This run uses the IHP SG13G2 PDK with a modified .lib file. The gates' delay, capacitance and power values were changed, so the results differ from those of the original IHP SG13G2. The other PDK files (.lef, .gds, wire RC) are unchanged.

## src/rtl/input_activation_ctrl_if.sv

```systemverilog
// Host-side command/write bus and compute-side activation stream of the feeder.
// The host drives the commands and write data; the feeder drives flags and slices.
interface input_activation_ctrl_if #(
    parameter int INPUT_WIDTH  = 32,
    parameter int OUTPUT_WIDTH = 8
);
    logic                    CLEAR_FIFO;
    logic                    START_FEED;
    logic                    FIFO_WR_CMD;
    logic [INPUT_WIDTH-1:0]  FIFO_WR_DATA;
    logic                    FIFO_EMPTY;
    logic                    FIFO_FULL;
    logic [OUTPUT_WIDTH-1:0] IN_ACT_DATA_OUT;
    logic                    DATA_VALID;

    modport master (
        output CLEAR_FIFO,
        output START_FEED,
        output FIFO_WR_CMD,
        output FIFO_WR_DATA,
        input  FIFO_EMPTY,
        input  FIFO_FULL,
        input  IN_ACT_DATA_OUT,
        input  DATA_VALID
    );

    modport slave (
        input  CLEAR_FIFO,
        input  START_FEED,
        input  FIFO_WR_CMD,
        input  FIFO_WR_DATA,
        output FIFO_EMPTY,
        output FIFO_FULL,
        output IN_ACT_DATA_OUT,
        output DATA_VALID
    );
endinterface

```

## src/rtl/input_activation_ctrl.sv

```systemverilog
// Buffers host words in a circular FIFO and streams them LSB-slice first, one slice per clock.
// Latency: first slice in the cycle after START_FEED is sampled; writes to a full FIFO are dropped.
module input_activation_ctrl #(
    parameter int INPUT_WIDTH  = 32,
    parameter int FIFO_DEPTH   = 64,
    parameter int OUTPUT_WIDTH = 8
) (
    input  logic                   CLK,
    input  logic                   RESETN,
    input_activation_ctrl_if.slave bus
);
    localparam int RATIO = INPUT_WIDTH / OUTPUT_WIDTH;
    localparam int PTR_W = $clog2(FIFO_DEPTH);
    localparam int CNT_W = PTR_W + 1;
    localparam int IDX_W = (RATIO > 1) ? $clog2(RATIO) : 1;

    localparam logic [IDX_W-1:0] IDX_LAST = IDX_W'(RATIO - 1);
    localparam logic [CNT_W-1:0] CNT_FULL = CNT_W'(FIFO_DEPTH);
    localparam logic [CNT_W-1:0] CNT_ONE  = CNT_W'(1);

    typedef enum logic {
        IDLE = 1'b0,
        FEED = 1'b1
    } state_t;

    state_t state_q, state_d;

    logic [INPUT_WIDTH-1:0] mem [FIFO_DEPTH];
    logic [PTR_W-1:0]       wr_ptr_q;
    logic [PTR_W-1:0]       rd_ptr_q;
    logic [CNT_W-1:0]       count_q;
    logic [IDX_W-1:0]       idx_q;

    logic                   empty;
    logic                   full;
    logic                   feeding;
    logic                   last_slice;
    logic                   pop;
    logic                   wr_en;
    logic [INPUT_WIDTH-1:0] head;

    assign empty      = (count_q == '0);
    assign full       = (count_q == CNT_FULL);
    assign feeding    = (state_q == FEED) && !empty;
    assign last_slice = (idx_q == IDX_LAST);
    assign pop        = feeding && last_slice;
    assign wr_en      = bus.FIFO_WR_CMD && !full;

    // State register
    always_ff @(posedge CLK or negedge RESETN) begin
        if (!RESETN) begin
            state_q <= IDLE;
        end else begin
            state_q <= state_d;
        end
    end

    // Leave FEED only once the FIFO is (or is about to be) empty; START_FEED is a pulse
    always_comb begin
        state_d = state_q;
        case (state_q)
            IDLE: begin
                if (bus.START_FEED && !empty) begin
                    state_d = FEED;
                end
            end
            FEED: begin
                if (empty) begin
                    state_d = IDLE;
                end else if (pop && !wr_en && (count_q == CNT_ONE)) begin
                    state_d = IDLE;
                end
            end
            default: state_d = IDLE;
        endcase
        if (bus.CLEAR_FIFO) begin
            state_d = IDLE;
        end
    end

    // Pointers, occupancy and slice index; power-of-two depth gives free wrap
    always_ff @(posedge CLK or negedge RESETN) begin
        if (!RESETN) begin
            wr_ptr_q <= '0;
            rd_ptr_q <= '0;
            count_q  <= '0;
            idx_q    <= '0;
        end else if (bus.CLEAR_FIFO) begin
            wr_ptr_q <= '0;
            rd_ptr_q <= '0;
            count_q  <= '0;
            idx_q    <= '0;
        end else begin
            if (wr_en) begin
                wr_ptr_q <= wr_ptr_q + 1'b1;
            end
            if (pop) begin
                rd_ptr_q <= rd_ptr_q + 1'b1;
            end
            if (feeding) begin
                idx_q <= last_slice ? '0 : idx_q + 1'b1;
            end
            case ({wr_en, pop})
                2'b10:   count_q <= count_q + 1'b1;
                2'b01:   count_q <= count_q - 1'b1;
                default: count_q <= count_q;
            endcase
        end
    end

    // Storage carries no reset; stale words are unreachable once the pointers are cleared
    always_ff @(posedge CLK) begin
        if (wr_en && !bus.CLEAR_FIFO) begin
            mem[wr_ptr_q] <= bus.FIFO_WR_DATA;
        end
    end

    assign head = mem[rd_ptr_q];

    assign bus.FIFO_EMPTY      = empty;
    assign bus.FIFO_FULL       = full;
    assign bus.DATA_VALID      = feeding;
    assign bus.IN_ACT_DATA_OUT = feeding ? head[int'(idx_q) * OUTPUT_WIDTH +: OUTPUT_WIDTH]
                                         : '0;
endmodule

```

## src/flat_wrapper.sv

```systemverilog
// flat-port wrapper written by rule: the top's interface ports become plain ports
module input_activation_ctrl_flat 
#(
    parameter int INPUT_WIDTH  = 32,
    parameter int FIFO_DEPTH   = 64,
    parameter int OUTPUT_WIDTH = 8
)
  (CLK, RESETN, bus_CLEAR_FIFO, bus_START_FEED, bus_FIFO_WR_CMD, bus_FIFO_WR_DATA, bus_FIFO_EMPTY, bus_FIFO_FULL, bus_IN_ACT_DATA_OUT, bus_DATA_VALID);
  input_activation_ctrl_if #(.INPUT_WIDTH(INPUT_WIDTH), .OUTPUT_WIDTH(OUTPUT_WIDTH)) bus_i ();
  input  logic CLK;
  input  logic RESETN;
  input wire logic [$bits(bus_i.CLEAR_FIFO)-1:0] bus_CLEAR_FIFO;
  input wire logic [$bits(bus_i.START_FEED)-1:0] bus_START_FEED;
  input wire logic [$bits(bus_i.FIFO_WR_CMD)-1:0] bus_FIFO_WR_CMD;
  input wire logic [$bits(bus_i.FIFO_WR_DATA)-1:0] bus_FIFO_WR_DATA;
  output wire logic [$bits(bus_i.FIFO_EMPTY)-1:0] bus_FIFO_EMPTY;
  output wire logic [$bits(bus_i.FIFO_FULL)-1:0] bus_FIFO_FULL;
  output wire logic [$bits(bus_i.IN_ACT_DATA_OUT)-1:0] bus_IN_ACT_DATA_OUT;
  output wire logic [$bits(bus_i.DATA_VALID)-1:0] bus_DATA_VALID;
  assign bus_i.CLEAR_FIFO = bus_CLEAR_FIFO;
  assign bus_i.START_FEED = bus_START_FEED;
  assign bus_i.FIFO_WR_CMD = bus_FIFO_WR_CMD;
  assign bus_i.FIFO_WR_DATA = bus_FIFO_WR_DATA;
  assign bus_FIFO_EMPTY = bus_i.FIFO_EMPTY;
  assign bus_FIFO_FULL = bus_i.FIFO_FULL;
  assign bus_IN_ACT_DATA_OUT = bus_i.IN_ACT_DATA_OUT;
  assign bus_DATA_VALID = bus_i.DATA_VALID;
  input_activation_ctrl #(.INPUT_WIDTH(INPUT_WIDTH), .FIFO_DEPTH(FIFO_DEPTH), .OUTPUT_WIDTH(OUTPUT_WIDTH)) u_core (.CLK(CLK), .RESETN(RESETN), .bus(bus_i));
endmodule
```

## config.mk

```make
export PLATFORM = ihp-sg13g2
export DESIGN_NAME = input_activation_ctrl_flat
export DESIGN_NICKNAME = d
export VERILOG_FILES = /design/src/rtl/input_activation_ctrl_if.sv /design/src/rtl/input_activation_ctrl.sv /design/src/flat_wrapper.sv
export SDC_FILE = /design/constraint.sdc
export NUM_CORES = 2
export LEC_CHECK = 0
export ABC_AREA = 1
export BUFFER_PORTS_ARGS = -buffer_cell sg13g2_buf_2
export CAP_MARGIN = 20
export CORE_MARGIN = 17
export CORE_UTILIZATION = 35
export CTS_BUF_LIST = sg13g2_buf_8
export DETAILED_ROUTE_END_ITERATION = 8
export LIB_FILES = /design/modified/sg13g2_stdcell_typ_1p20V_25C.lib
export PLACE_DENSITY_LB_ADDON = 0.05
export SLEW_MARGIN = 20
export SYNTH_ARGS = -nofsm -noshare
export SYNTH_HDL_FRONTEND = slang
export SYNTH_SLANG_ARGS = --single-unit
```

## constraint.sdc

```tcl
create_clock -name CLK -period 2.19 [get_ports CLK]
set_clock_uncertainty 0.1 [all_clocks]
set_input_delay 0.1095 -clock CLK [delete_from_list [all_inputs] [get_ports CLK]]
set_output_delay 0.1095 -clock CLK [all_outputs]
set_load 0.02 [all_outputs]
```

## ihp-sg13g2_excerpts/config.mk

```make
# From ihp-sg13g2/config.mk (excerpt)
# A value set with ?= is a default, which the design's own settings replace.
export DONT_USE_CELLS += \
sg13g2_lgcp_1 \
sg13g2_sighold \
sg13g2_slgcp_1 \
sg13g2_dfrbp_2
export MIN_ROUTING_LAYER    ?= Metal2
export MAX_ROUTING_LAYER    ?= Metal5
```

## ihp-sg13g2_excerpts/tech.lef

```lef
# From ihp-sg13g2/lef/sg13g2_tech.lef (excerpt)
LAYER Metal2
  TYPE ROUTING ;
  DIRECTION VERTICAL ;
  PITCH 0.48 ;
  WIDTH 0.20 ;
END Metal2
LAYER Metal3
  TYPE ROUTING ;
  DIRECTION HORIZONTAL ;
  PITCH 0.42 ;
  WIDTH 0.20 ;
END Metal3
LAYER Metal4
  TYPE ROUTING ;
  DIRECTION VERTICAL ;
  PITCH 0.48 ;
  WIDTH 0.20 ;
END Metal4
LAYER Metal5
  TYPE ROUTING ;
  DIRECTION HORIZONTAL ;
  PITCH 0.42 ;
  WIDTH 0.20 ;
END Metal5
# From ihp-sg13g2/lef/sg13g2_stdcell.lef (excerpt)
SITE CoreSite
  CLASS CORE ;
  SIZE 0.48 BY 3.78 ;
END CoreSite
```

## ihp-sg13g2_excerpts/setRC.tcl

```tcl
# From ihp-sg13g2/setRC.tcl (excerpt)
# kohm/um and pF/um, for estimates until the routed wires are extracted.
set_layer_rc -layer Metal2 -resistance 2.53519E-03 -capacitance 1.69121E-04
set_layer_rc -layer Metal3 -resistance 1.54329E-03 -capacitance 1.82832E-04
set_layer_rc -layer Metal4 -resistance 6.31424E-04 -capacitance 1.66454E-04
set_layer_rc -layer Metal5 -resistance 6.84051E-04 -capacitance 8.57431E-05
set_wire_rc -signal -resistance 2.07259E-03 -capacitance 1.73072E-04
set_wire_rc -clock -resistance 2.48603E-03 -capacitance 1.44812E-04
```

## ihp-sg13g2_excerpts/modified/cells.lib

```liberty
/* Modified .lib (not the original IHP SG13G2 values) */
/* Excerpt of the modified library that the flow read. It holds, for a selection of cell families,
   the type with the most total area after synthesis. Some cells of the worst setup path after
   layout are included. Some of that path's arcs have their delay table, with only the index points
   near the path's slews and loads. Where several tables fit an arc's edges, the slowest sets its
   delay; tables that set no delay on this path are left out. Further tables are examples, with
   their first few index points only. Everything else is left out. */
/* /design/modified/sg13g2_stdcell_typ_1p20V_25C.lib (modified) */
library (sg13g2_stdcell_typ_1p20V_25C) {
  delay_model : table_lookup;
  capacitive_load_unit (1,pf);
  leakage_power_unit : "1pW";
  time_unit : "1ns";
  voltage_unit : "1V";
  nom_voltage : 1.2;
  power_lut_template (POWER_7x7ds1) {
    variable_1 : input_transition_time;
    variable_2 : total_output_net_capacitance;
  }
  lu_table_template (TIMING_DELAY_7x7ds1) {
    variable_1 : input_net_transition;
    variable_2 : total_output_net_capacitance;
  }
  power_lut_template (passive_POWER_7x1ds1) {
    variable_1 : input_transition_time;
  }
  cell (sg13g2_a21oi_1) {
    area : 9.072;
    cell_leakage_power : 87.0025;
    pin (Y) {
      direction : "output";
      function : "!((A1*A2)+B1)";
    }
    pin (A1) {
      direction : "input";
      capacitance : 0.00379754;
      rise_capacitance : 0.00376226;
      fall_capacitance : 0.00383282;
    }
    pin (A2) {
      direction : "input";
      capacitance : 0.00384236;
      rise_capacitance : 0.00390073;
      fall_capacitance : 0.00378398;
    }
    pin (B1) {
      direction : "input";
      capacitance : 0.00362665;
      rise_capacitance : 0.00371549;
      fall_capacitance : 0.00353782;
    }
  }
  cell (sg13g2_a221oi_1) {
    area : 14.5152;
    pin (Y) {
      direction : "output";
      function : "!((A1*A2)+(B1*B2)+C1)";
      timing () {
        related_pin : "B2";
        timing_sense : negative_unate;
        timing_type : combinational;
        when : "(A1 * !A2 * B1 * !C1)";
        cell_rise (TIMING_DELAY_7x7ds1) {
          index_1 ("0.0186, 0.0966, 0.174");
          index_2 ("0.001, 0.0234");
          values ( \
            "0.0751352, 0.21483", \
            "0.0953869, 0.236313", \
            "0.110242, 0.255039" \
          );
        }
      }
    }
    pin (A1) {
      direction : "input";
      capacitance : 0.00373785;
      rise_capacitance : 0.00370597;
      fall_capacitance : 0.00376973;
    }
    pin (A2) {
      direction : "input";
      capacitance : 0.00378311;
      rise_capacitance : 0.00384396;
      fall_capacitance : 0.00372228;
    }
    pin (B1) {
      direction : "input";
      capacitance : 0.00368491;
      rise_capacitance : 0.00367442;
      fall_capacitance : 0.00369539;
    }
    pin (B2) {
      direction : "input";
      capacitance : 0.00380594;
      rise_capacitance : 0.00388741;
      fall_capacitance : 0.00372448;
    }
    pin (C1) {
      direction : "input";
      capacitance : 0.00359843;
      rise_capacitance : 0.00369605;
      fall_capacitance : 0.00350082;
    }
  }
  cell (sg13g2_and2_1) {
    area : 9.072;
    cell_leakage_power : 123.849;
    pin (X) {
      direction : "output";
      function : "(A*B)";
      timing () {
        related_pin : "A";
        timing_sense : positive_unate;
        timing_type : combinational;
        cell_rise (TIMING_DELAY_7x7ds1) {
          index_1 ("0.0186, 0.0966");
          index_2 ("0.001, 0.0234");
          values ( \
            "0.0470712, 0.0959082", \
            "0.0699259, 0.119454" \
          );
        }
      }
    }
    pin (A) {
      direction : "input";
      capacitance : 0.00294937;
      rise_capacitance : 0.00295147;
      fall_capacitance : 0.00294726;
    }
    pin (B) {
      direction : "input";
      capacitance : 0.0029419;
      rise_capacitance : 0.00300382;
      fall_capacitance : 0.00287998;
    }
  }
  cell (sg13g2_buf_16) {
    area : 45.36;
    cell_leakage_power : 775.818;
    pin (X) {
      direction : "output";
      function : "A";
      internal_power () {
        related_pin : "A";
        rise_power (POWER_7x7ds1) {
          index_1 ("0.0186, 0.0966");
          index_2 ("0.001, 0.3744");
          values ( \
            "0.0886295, 0.0986299", \
            "0.0872358, 0.094177" \
          );
        }
      }
    }
    pin (A) {
      direction : "input";
      capacitance : 0.0144924;
      rise_capacitance : 0.0147354;
      fall_capacitance : 0.0142494;
    }
  }
  cell (sg13g2_buf_8) {
    area : 23.5872;
    pin (X) {
      direction : "output";
      function : "A";
      timing () {
        related_pin : "A";
        timing_sense : positive_unate;
        timing_type : combinational;
        cell_rise (TIMING_DELAY_7x7ds1) {
          index_1 ("0.0966, 0.174");
          index_2 ("0.001, 0.1872");
          values ( \
            "0.0936785, 0.167695", \
            "0.118276, 0.194256" \
          );
        }
      }
    }
    pin (A) {
      direction : "input";
      capacitance : 0.00728091;
      rise_capacitance : 0.00740252;
      fall_capacitance : 0.00715931;
    }
  }
  cell (sg13g2_dfrbpq_1) {
    area : 48.9888;
    cell_leakage_power : 490.095;
    pin (Q) {
      direction : "output";
      function : "IQ";
    }
    pin (CLK) {
      direction : "input";
      capacitance : 0.00279738;
      rise_capacitance : 0.00299904;
      fall_capacitance : 0.0025621;
      internal_power () {
        rise_power (passive_POWER_7x1ds1) {
          index_1 ("0.0186, 0.0966, 0.174");
          values ( \
            "0.00894791, 0.00863501, 0.00865639" \
          );
        }
      }
    }
    pin (D) {
      direction : "input";
      capacitance : 0.00143382;
      rise_capacitance : 0.00142363;
      fall_capacitance : 0.00144402;
    }
    pin (RESET_B) {
      direction : "input";
      capacitance : 0.00513753;
      rise_capacitance : 0.00514756;
      fall_capacitance : 0.00512916;
    }
    ff (IQ,IQN) {
      clear : "RESET_B'";
      clocked_on : "CLK";
      next_state : "D";
    }
  }
  cell (sg13g2_dfrbpq_2) {
    area : 50.8032;
    pin (Q) {
      direction : "output";
      function : "IQ";
      timing () {
        related_pin : "CLK";
        timing_sense : non_unate;
        timing_type : rising_edge;
        cell_rise (TIMING_DELAY_7x7ds1) {
          index_1 ("0.0186, 0.0966, 0.174");
          index_2 ("0.001, 0.0468, 0.078");
          values ( \
            "0.162455, 0.232068, 0.27432", \
            "0.198877, 0.268481, 0.310702", \
            "0.223794, 0.293382, 0.335563" \
          );
        }
      }
    }
    pin (CLK) {
      direction : "input";
      capacitance : 0.00280685;
      rise_capacitance : 0.00300886;
      fall_capacitance : 0.00257117;
    }
    pin (D) {
      direction : "input";
      capacitance : 0.00143751;
      rise_capacitance : 0.00142746;
      fall_capacitance : 0.00144757;
    }
    pin (RESET_B) {
      direction : "input";
      capacitance : 0.00518203;
      rise_capacitance : 0.00519249;
      fall_capacitance : 0.00517331;
    }
    ff (IQ,IQN) {
      clear : "RESET_B'";
      clocked_on : "CLK";
      next_state : "D";
    }
  }
  cell (sg13g2_inv_1) {
    area : 5.4432;
    cell_leakage_power : 33.3917;
    pin (Y) {
      direction : "output";
      function : "!(A)";
    }
    pin (A) {
      direction : "input";
      capacitance : 0.0025807;
      rise_capacitance : 0.00262728;
      fall_capacitance : 0.00253414;
    }
  }
  cell (sg13g2_inv_2) {
    area : 7.2576;
    pin (Y) {
      direction : "output";
      function : "!(A)";
      timing () {
        related_pin : "A";
        timing_sense : negative_unate;
        timing_type : combinational;
        cell_fall (TIMING_DELAY_7x7ds1) {
          index_1 ("0.0186, 0.0966");
          index_2 ("0.001, 0.0468, 0.078");
          values ( \
            "0.0181679, 0.0752502, 0.111464", \
            "0.035929, 0.123111, 0.162792" \
          );
        }
      }
    }
    pin (A) {
      direction : "input";
      capacitance : 0.00510739;
      rise_capacitance : 0.00519876;
      fall_capacitance : 0.00501602;
    }
  }
  cell (sg13g2_mux2_1) {
    area : 18.144;
    cell_leakage_power : 130.56;
    pin (X) {
      direction : "output";
      function : "(!S*A0)+(S*A1)";
      timing () {
        related_pin : "A0";
        timing_sense : positive_unate;
        timing_type : combinational;
        cell_rise (TIMING_DELAY_7x7ds1) {
          index_1 ("0.0186, 0.0966, 0.174");
          index_2 ("0.001, 0.0234");
          values ( \
            "0.0513233, 0.0972002", \
            "0.0743939, 0.120487", \
            "0.0900933, 0.136767" \
          );
        }
      }
    }
    pin (A0) {
      direction : "input";
      capacitance : 0.00244688;
      rise_capacitance : 0.00248425;
      fall_capacitance : 0.00240951;
    }
    pin (A1) {
      direction : "input";
      capacitance : 0.00253846;
      rise_capacitance : 0.00257567;
      fall_capacitance : 0.00250124;
    }
    pin (S) {
      direction : "input";
      capacitance : 0.00444427;
      rise_capacitance : 0.004485;
      fall_capacitance : 0.00440355;
    }
  }
  cell (sg13g2_nand2_2) {
    area : 10.8864;
    cell_leakage_power : 114.022;
    pin (Y) {
      direction : "output";
      function : "!(A*B)";
      timing () {
        related_pin : "B";
        timing_sense : negative_unate;
        timing_type : combinational;
        cell_rise (TIMING_DELAY_7x7ds1) {
          index_1 ("0.0186, 0.0966, 0.174");
          index_2 ("0.001, 0.0468");
          values ( \
            "0.0201824, 0.0740663", \
            "0.0399936, 0.109473", \
            "0.0501835, 0.137798" \
          );
        }
      }
    }
    pin (A) {
      direction : "input";
      capacitance : 0.00710136;
      rise_capacitance : 0.00721896;
      fall_capacitance : 0.00698377;
    }
    pin (B) {
      direction : "input";
      capacitance : 0.00725568;
      rise_capacitance : 0.00755943;
      fall_capacitance : 0.00695192;
    }
  }
  cell (sg13g2_nor2_1) {
    area : 7.2576;
    cell_leakage_power : 55.5587;
    pin (Y) {
      direction : "output";
      function : "!(A+B)";
      timing () {
        related_pin : "A";
        timing_sense : negative_unate;
        timing_type : combinational;
        cell_rise (TIMING_DELAY_7x7ds1) {
          index_1 ("0.0186, 0.0966, 0.174");
          index_2 ("0.001, 0.0234");
          values ( \
            "0.0436258, 0.179834", \
            "0.068235, 0.212202", \
            "0.0816067, 0.240444" \
          );
        }
      }
    }
    pin (A) {
      direction : "input";
      capacitance : 0.00367922;
      rise_capacitance : 0.00364474;
      fall_capacitance : 0.00371371;
    }
    pin (B) {
      direction : "input";
      capacitance : 0.00353206;
      rise_capacitance : 0.00362125;
      fall_capacitance : 0.00344286;
    }
  }
  cell (sg13g2_o21ai_1) {
    area : 9.072;
    cell_leakage_power : 130.439;
    pin (Y) {
      direction : "output";
      function : "!((A1+A2)*B1)";
      timing () {
        related_pin : "A1";
        timing_sense : negative_unate;
        timing_type : combinational;
        cell_rise (TIMING_DELAY_7x7ds1) {
          index_1 ("0.0186, 0.0966, 0.174");
          index_2 ("0.001, 0.0234, 0.039");
          values ( \
            "0.062831, 0.210209, 0.311125", \
            "0.0896274, 0.24067, 0.341852", \
            "0.107051, 0.266739, 0.368291" \
          );
        }
      }
      internal_power () {
        related_pin : "B1";
        rise_power (POWER_7x7ds1) {
          index_1 ("0.0186, 0.0966");
          index_2 ("0.001, 0.0234");
          values ( \
            "0.00113925, 0.00148473", \
            "0.00103608, 0.00132595" \
          );
        }
      }
    }
    pin (A1) {
      direction : "input";
      capacitance : 0.00340527;
      rise_capacitance : 0.00349882;
      fall_capacitance : 0.00331171;
    }
    pin (A2) {
      direction : "input";
      capacitance : 0.00337401;
      rise_capacitance : 0.00356282;
      fall_capacitance : 0.0031852;
    }
    pin (B1) {
      direction : "input";
      capacitance : 0.00324173;
      rise_capacitance : 0.00333262;
      fall_capacitance : 0.00315084;
    }
  }
  cell (sg13g2_or3_1) {
    area : 12.7008;
    cell_leakage_power : 114.608;
    pin (X) {
      direction : "output";
      function : "(A+B+C)";
      timing () {
        related_pin : "A";
        timing_sense : positive_unate;
        timing_type : combinational;
        cell_rise (TIMING_DELAY_7x7ds1) {
          index_1 ("0.0186, 0.0966, 0.174");
          index_2 ("0.001, 0.0234, 0.039");
          values ( \
            "0.0387338, 0.0793182, 0.105544", \
            "0.0632652, 0.104086, 0.130288", \
            "0.0799434, 0.12142, 0.147599" \
          );
        }
      }
    }
    pin (A) {
      direction : "input";
      capacitance : 0.00259423;
      rise_capacitance : 0.00260481;
      fall_capacitance : 0.00258366;
    }
    pin (B) {
      direction : "input";
      capacitance : 0.00252763;
      rise_capacitance : 0.00256438;
      fall_capacitance : 0.00249088;
    }
    pin (C) {
      direction : "input";
      capacitance : 0.00240308;
      rise_capacitance : 0.00249939;
      fall_capacitance : 0.00230678;
    }
  }
  cell (sg13g2_tiehi) {
    area : 7.2576;
    cell_leakage_power : 37.743;
    pin (L_HI) {
      direction : "output";
      function : "1";
    }
  }
  cell (sg13g2_xnor2_1) {
    area : 14.5152;
    cell_leakage_power : 202.558;
    pin (Y) {
      direction : "output";
      function : "!(A^B)";
      timing () {
        related_pin : "A";
        timing_sense : non_unate;
        timing_type : combinational;
        cell_rise (TIMING_DELAY_7x7ds1) {
          index_1 ("0.0186, 0.0966, 0.174");
          index_2 ("0.001, 0.0234");
          values ( \
            "0.0435169, 0.149132", \
            "0.0655502, 0.174866", \
            "0.0792378, 0.197094" \
          );
        }
      }
    }
    pin (A) {
      direction : "input";
      capacitance : 0.00635262;
      rise_capacitance : 0.00639013;
      fall_capacitance : 0.00631512;
    }
    pin (B) {
      direction : "input";
      capacitance : 0.00574979;
      rise_capacitance : 0.00577386;
      fall_capacitance : 0.00572572;
    }
  }
}
```

(results with the modified .lib)
The excerpt's cells in the synthesized netlist
Instances and area
  dfrbpq_1: count 2070, area of all instances 101406.8 um^2
  o21ai_1: count 2382, area of all instances 21609.5 um^2
  buf_16: count 386, area of all instances 17509.0 um^2
  nand2_2: count 1223, area of all instances 13314.1 um^2
  a21oi_1: count 902, area of all instances 8182.9 um^2
  mux2_1: count 166, area of all instances 3011.9 um^2
  buf_8: count 126, area of all instances 2972.0 um^2
  inv_1: count 409, area of all instances 2226.3 um^2
  nor2_1: count 74, area of all instances 537.1 um^2
  and2_1: count 51, area of all instances 462.7 um^2
  or3_1: count 18, area of all instances 228.6 um^2
  a221oi_1: count 8, area of all instances 116.1 um^2
  inv_2: count 3, area of all instances 21.8 um^2
  xnor2_1: count 1, area of all instances 14.5 um^2
  tiehi: count 1, area of all instances 7.3 um^2
  other types (22): count 3337, area of all instances 28741.2 um^2
  all cells: count 11157, area of all instances 200361.6 um^2

Slew, load and delay along the final worst setup path
With extracted wires. A load is pins plus wire; the timer also models wire resistance, so a delay can differ from the table's value at that load.
Launch
  path kind: reg-to-output
  clock arrival at the launching flip-flop: 0.5821 ns
Arcs
  dfrbpq_2: arc CLK -> Q, edges rise -> rise, input wire delay 0.0000 ns, input slew 0.0373 ns, fanout 4, load capacitance 0.0294 pF, arc delay 0.2143 ns
  inv_2: arc A -> Y, edges rise -> fall, input wire delay 0.0002 ns, input slew 0.0686 ns, fanout 4, load capacitance 0.0237 pF, arc delay 0.0672 ns
  buf_8: arc A -> X, edges fall -> fall, input wire delay 0.0003 ns, input slew 0.0532 ns, fanout 3, load capacitance 0.0239 pF, arc delay 0.0876 ns
  nand2_2: arc B -> Y, edges fall -> rise, input wire delay 0.0003 ns, input slew 0.0252 ns, fanout 4, load capacitance 0.0417 pF, arc delay 0.0705 ns
  buf_4: arc A -> X, edges rise -> rise, input wire delay 0.0011 ns, input slew 0.0785 ns, fanout 8, load capacitance 0.0842 pF, arc delay 0.1691 ns
  buf_8: arc A -> X, edges rise -> rise, input wire delay 0.0050 ns, input slew 0.1000 ns, fanout 4, load capacitance 0.0635 pF, arc delay 0.1192 ns
  a21oi_1: arc B1 -> Y, edges rise -> fall, input wire delay 0.0008 ns, input slew 0.0459 ns, fanout 1, load capacitance 0.0048 pF, arc delay 0.0281 ns
  a221oi_1: arc B2 -> Y, edges fall -> rise, input wire delay 0.0000 ns, input slew 0.0364 ns, fanout 1, load capacitance 0.0178 pF, arc delay 0.1848 ns
  nand3_1: arc B -> Y, edges rise -> fall, input wire delay 0.0005 ns, input slew 0.1952 ns, fanout 1, load capacitance 0.0243 pF, arc delay 0.2191 ns
  a21oi_1: arc A2 -> Y, edges fall -> rise, input wire delay 0.0008 ns, input slew 0.1862 ns, fanout 1, load capacitance 0.0078 pF, arc delay 0.1031 ns
  nand2_2: arc A -> Y, edges rise -> fall, input wire delay 0.0000 ns, input slew 0.0767 ns, fanout 1, load capacitance 0.0442 pF, arc delay 0.1230 ns
  nand2_2: arc B -> Y, edges fall -> rise, input wire delay 0.0036 ns, input slew 0.1218 ns, fanout 1, load capacitance 0.0104 pF, arc delay 0.0587 ns
  nand2_2: arc A -> Y, edges rise -> fall, input wire delay 0.0001 ns, input slew 0.0423 ns, fanout 1, load capacitance 0.0105 pF, arc delay 0.0460 ns
  a21oi_2: arc A2 -> Y, edges fall -> rise, input wire delay 0.0002 ns, input slew 0.0614 ns, fanout 1, load capacitance 0.0452 pF, arc delay 0.1380 ns
  buf_8: arc A -> X, edges rise -> rise, input wire delay 0.0032 ns, input slew 0.1666 ns, fanout 1, load capacitance 0.0231 pF, arc delay 0.1248 ns
End of the path
  arrival time: 2.3521 ns
  required time: 1.9805 ns
  path slack: -0.3716 ns

(results with the modified .lib)
==> run summary <==
outcome = complete, but fails checks
failing checks = fanout limit, setup timing
TritonCTS sink count = 2070
# H-tree levels = 6
total power density per cell area = 336 mW/mm2
global-route usage over all layers = 11.3%
highest achievable clock rate = 390 MHz
Seq cells post-synth = 2070
setup TNS = -2.69 ns
worst-path maximum fanout = 8
maximum buffer depth of the clock tree = 4
final worst-path cycle share = 117%
netlist area before placement = 0.200 mm2
end-of-flow core utilization = 39.0%
initial core utilization = 35.2%
final setup slack of the worst path = -0.372 ns
crit path kind = reg -> out
worst path cell trace = inv_2, buf_8, nand2_2, buf_4, buf_8, a21oi_1, a221oi_1, nand3_1, a21oi_1, nand2_2, nand2_2, nand2_2, a21oi_2, buf_8
Crit path top cell by count = sg13g2_nand2_2
Synth area leader = sg13g2_dfrbpq_1
IO buf count = 47
share of post-route cells with drive strength above 1 = 19.5%
average cell area after synthesis = 18.0 um2
commonest cells after routing, fill and taps aside = sg13g2_o21ai_1 (2382), sg13g2_dfrbpq_1 (2064), sg13g2_tiehi (2048), sg13g2_nand2_1 (1369), sg13g2_nand2_2 (1265)
maximum vdd drop = 0.0179 V
Clock transition at path regs = 0.04 ns
initial antenna violation count = 18
number of instances in the synthesized netlist = 11157
dpl hpwl = 443000 um
Yosys top cell area share = 50.6%
flip-flop and latch area = 0.101 mm2
horizontal die dimension = 791 um
total global routing overflow = 0
sequential fraction of the synthesis area = 50.6%
post-synthesis cell type count = 37
Clk Tree Root Cell = sg13g2_buf_8
full die area = 0.625 mm2
Cell Rows = 199
arrival time of the worst setup path = 2.35 ns
number of synthesis warnings = 1
Max Transition Viols Final = 0
clock buffers created by TritonCTS = 337
I/O pin count = 48
placer's final routability congestion estimate = 0.452
detailed router's first-iteration violation count = 4436
remaining antenna violation count = 0
kind of cell adding the most delay to the critical path = buffers and inverters
drt pass-1 iters = 5
RSZ-0062 raised after global routing = true
Die Y-Extent = 791 um
number of filler instances in the final layout = 36251
pin count of the biggest net entering global routing = 17
Core Footprint = 0.569 mm2
vias per cell = 5.85
number of buffer and inverter instances along the worst setup path = 5
time the worst path needs with I/O delays and setup = 2.56 ns
Hold/Removal Path Class = in -> reg
max-fanout violation count = 5
final hold violation count = 0
endpoint kind of the worst setup timing path = primary output
critical path's slowest cell = sg13g2_nand3_1
area occupied by multi-input gates = 0.0709 mm2
maximum capacitance violations = 0
data required time of the worst path = 1.98 ns
Detailed Route WL = 566000 um
# setup viols final = 8
final layout net count = 14717
leakage power summed over all cells = 15100 nW
remaining max-slew budget at the tightest pin = 71.8%
detailed-route wire length per cell = 38.3 um
Synth area leaders = sg13g2_dfrbpq_1 (51%), sg13g2_o21ai_1 (11%), sg13g2_buf_16 (8.7%)
Worst setup SP type = flip-flop
largest stage delay on the critical path = 0.22 ns
layout overhead on the synthesized area = 10.7%
global-route wire length before repair = 783000 um
most frequent standard cell in the layout excluding fill and tap cells = sg13g2_o21ai_1
number of global-route vias before repair = 88909
via count of the routed design = 86587
transition time at the pin with the least slew margin = 0.708 ns
insertion delay of the later-clocked pin in the worst-skew pair = 0.58 ns
Tapcells = 0
CTS tree = built
drt drc = 0
Yosys cell counts, drive strengths merged:
| cell type | n |
|---|---|
| xnor2 | 1 |
| nor2b | 3 |
| nand3b | 7 |
| nor2 | 88 |
| mux2 | 166 |
| nand2 | 2634 |
| nor3 | 17 |
| tiehi | 1 |
| or4 | 3 |
| a21o | 34 |
| buf | 1112 |
| and3 | 21 |
| and4 | 1 |
| and2 | 51 |
| o21ai | 2382 |
| dfrbpq | 2070 |
| a21oi | 903 |
| inv | 418 |
| a221oi | 8 |
| a22oi | 164 |
| nand2b | 560 |
| nand3 | 446 |
| or3 | 18 |
| nand4 | 34 |
| or2 | 15 |
logic make-up (layout without fill, tap and decap cells):
group                     count (synthesis)  after routing  synth area share (%)
and+or+nand+nor                        3898           3898                  17.6
AOI/OAI and AO/OA                      3491           3491                  16.0
DFF                                    2070           2070                  50.6
buffers and inverters                  1530           3115                  14.3
muxes                                   166            166                  1.50
other                                     1           2052               0.00362
xor gates and xnor gates                  1              1               0.00724
through the flow:
step	area [um2]	std cells	setup WS [ns]	hold WS, ns	power (W)
floorplan	215000	13204	0.722	0.104	0.0469
global placement	206000	14242	-0.771	0.160	0.0481
detailed placement	206000	14242	-0.720	0.164	0.0481
CTS	220000	14759	-0.611	0.00881	0.0747
global route	222000	14790	-0.680	0.0121	0.0769
finish	222000	14793	-0.372	0.129	0.0747
state kept, by name (all words and copies together), names as in the netlist:
register,cells
u_core.mem,2048
u_core.count_q,7
u_core.rd_ptr_q,6
u_core.wr_ptr_q,6
u_core.idx_q,2
u_core.state_q,1
power by group:
part | total (W) | switching (W) | internal [W]
Combinational | 0.00405 | 0.00270 | 0.00135
Clock | 0.0267 | 0.0108 | 0.0159
Sequential | 0.0439 | 0.000729 | 0.0431
timing repair:
action,CTS,global route
pin swaps,74,76
setup buffers,45,32
endpoints found under the hold margin,378,0
hold buffers,41,0
resized for setup,754,221
endpoints found under the setup margin,145,935
worst paths after layout:
| kind | from | end | slack (ns) | cells past startpoint |
|---|---|---|---|---|
| worst min register to register | u_core.mem[17][5]$_DFFE_PP_ | u_core.mem[17][5]$_DFFE_PP_ | 0.17 | 2 |
| worst max register to register | u_core.count_q[3]$_DFFE_PN0P_ | u_core.mem[31][14]$_DFFE_PP_ | 0.11 | 16 |
| worst min-delay path | bus_FIFO_WR_DATA[15] | u_core.mem[2][15]$_DFFE_PP_ | 0.13 | 3 |
| worst max-delay path | u_core.rd_ptr_q[0]$_DFFE_PN0P_ | bus_IN_ACT_DATA_OUT[4] | -0.37 | 14 |
| max in group asynchronous | RESETN | u_core.rd_ptr_q[4]$_DFFE_PN0P_ | 1.47 | 3 |
| min in group asynchronous | RESETN | u_core.rd_ptr_q[0]$_DFFE_PN0P_ | 0.19 | 2 |
metal layers:
layer | routed length [um] | share of wire, % | vias up | global-route usage [%]
Metal1 | - | - | 44018 | -
Metal2 | 280000 | 50 | 41155 | 25.3
Metal3 | 274000 | 48 | 1392 | 20.1
Metal4 | 11500 | 2.0 | 22 | 0.113
Metal5 | 378 | 0.067 | - | 0.0150
area by class of cell:
class	instances	share of cell area, %
Timing Repair Buffer	2249	10.3
Tie cell	2048	6.70
Multi-Input combinational cell	7556	31.9
Sequential cell	2070	45.7
Antenna cell	4	0.00981
Inverter	418	1.06
Clock buffer	389	4.14
Clock inverter	59	0.159
worst reg2reg max path, stage delays in order, from the launching register on:
cell	delay, ns
sg13g2_dfrbpq_1	0.23
sg13g2_inv_8	0.04
sg13g2_nand3_1	0.10
sg13g2_o21ai_1	0.17
sg13g2_nor2_2	0.06
sg13g2_buf_2	0.15
sg13g2_nand2_2	0.05
sg13g2_buf_2	0.09
sg13g2_nor2_2	0.03
sg13g2_buf_2	0.16
sg13g2_nand2_2	0.05
sg13g2_buf_2	0.13
sg13g2_buf_1	0.12
sg13g2_buf_2	0.18
sg13g2_buf_2	0.20
sg13g2_nand2_2	0.06
sg13g2_o21ai_1	0.04
Note: power is estimated with default switching activity, not from simulation.
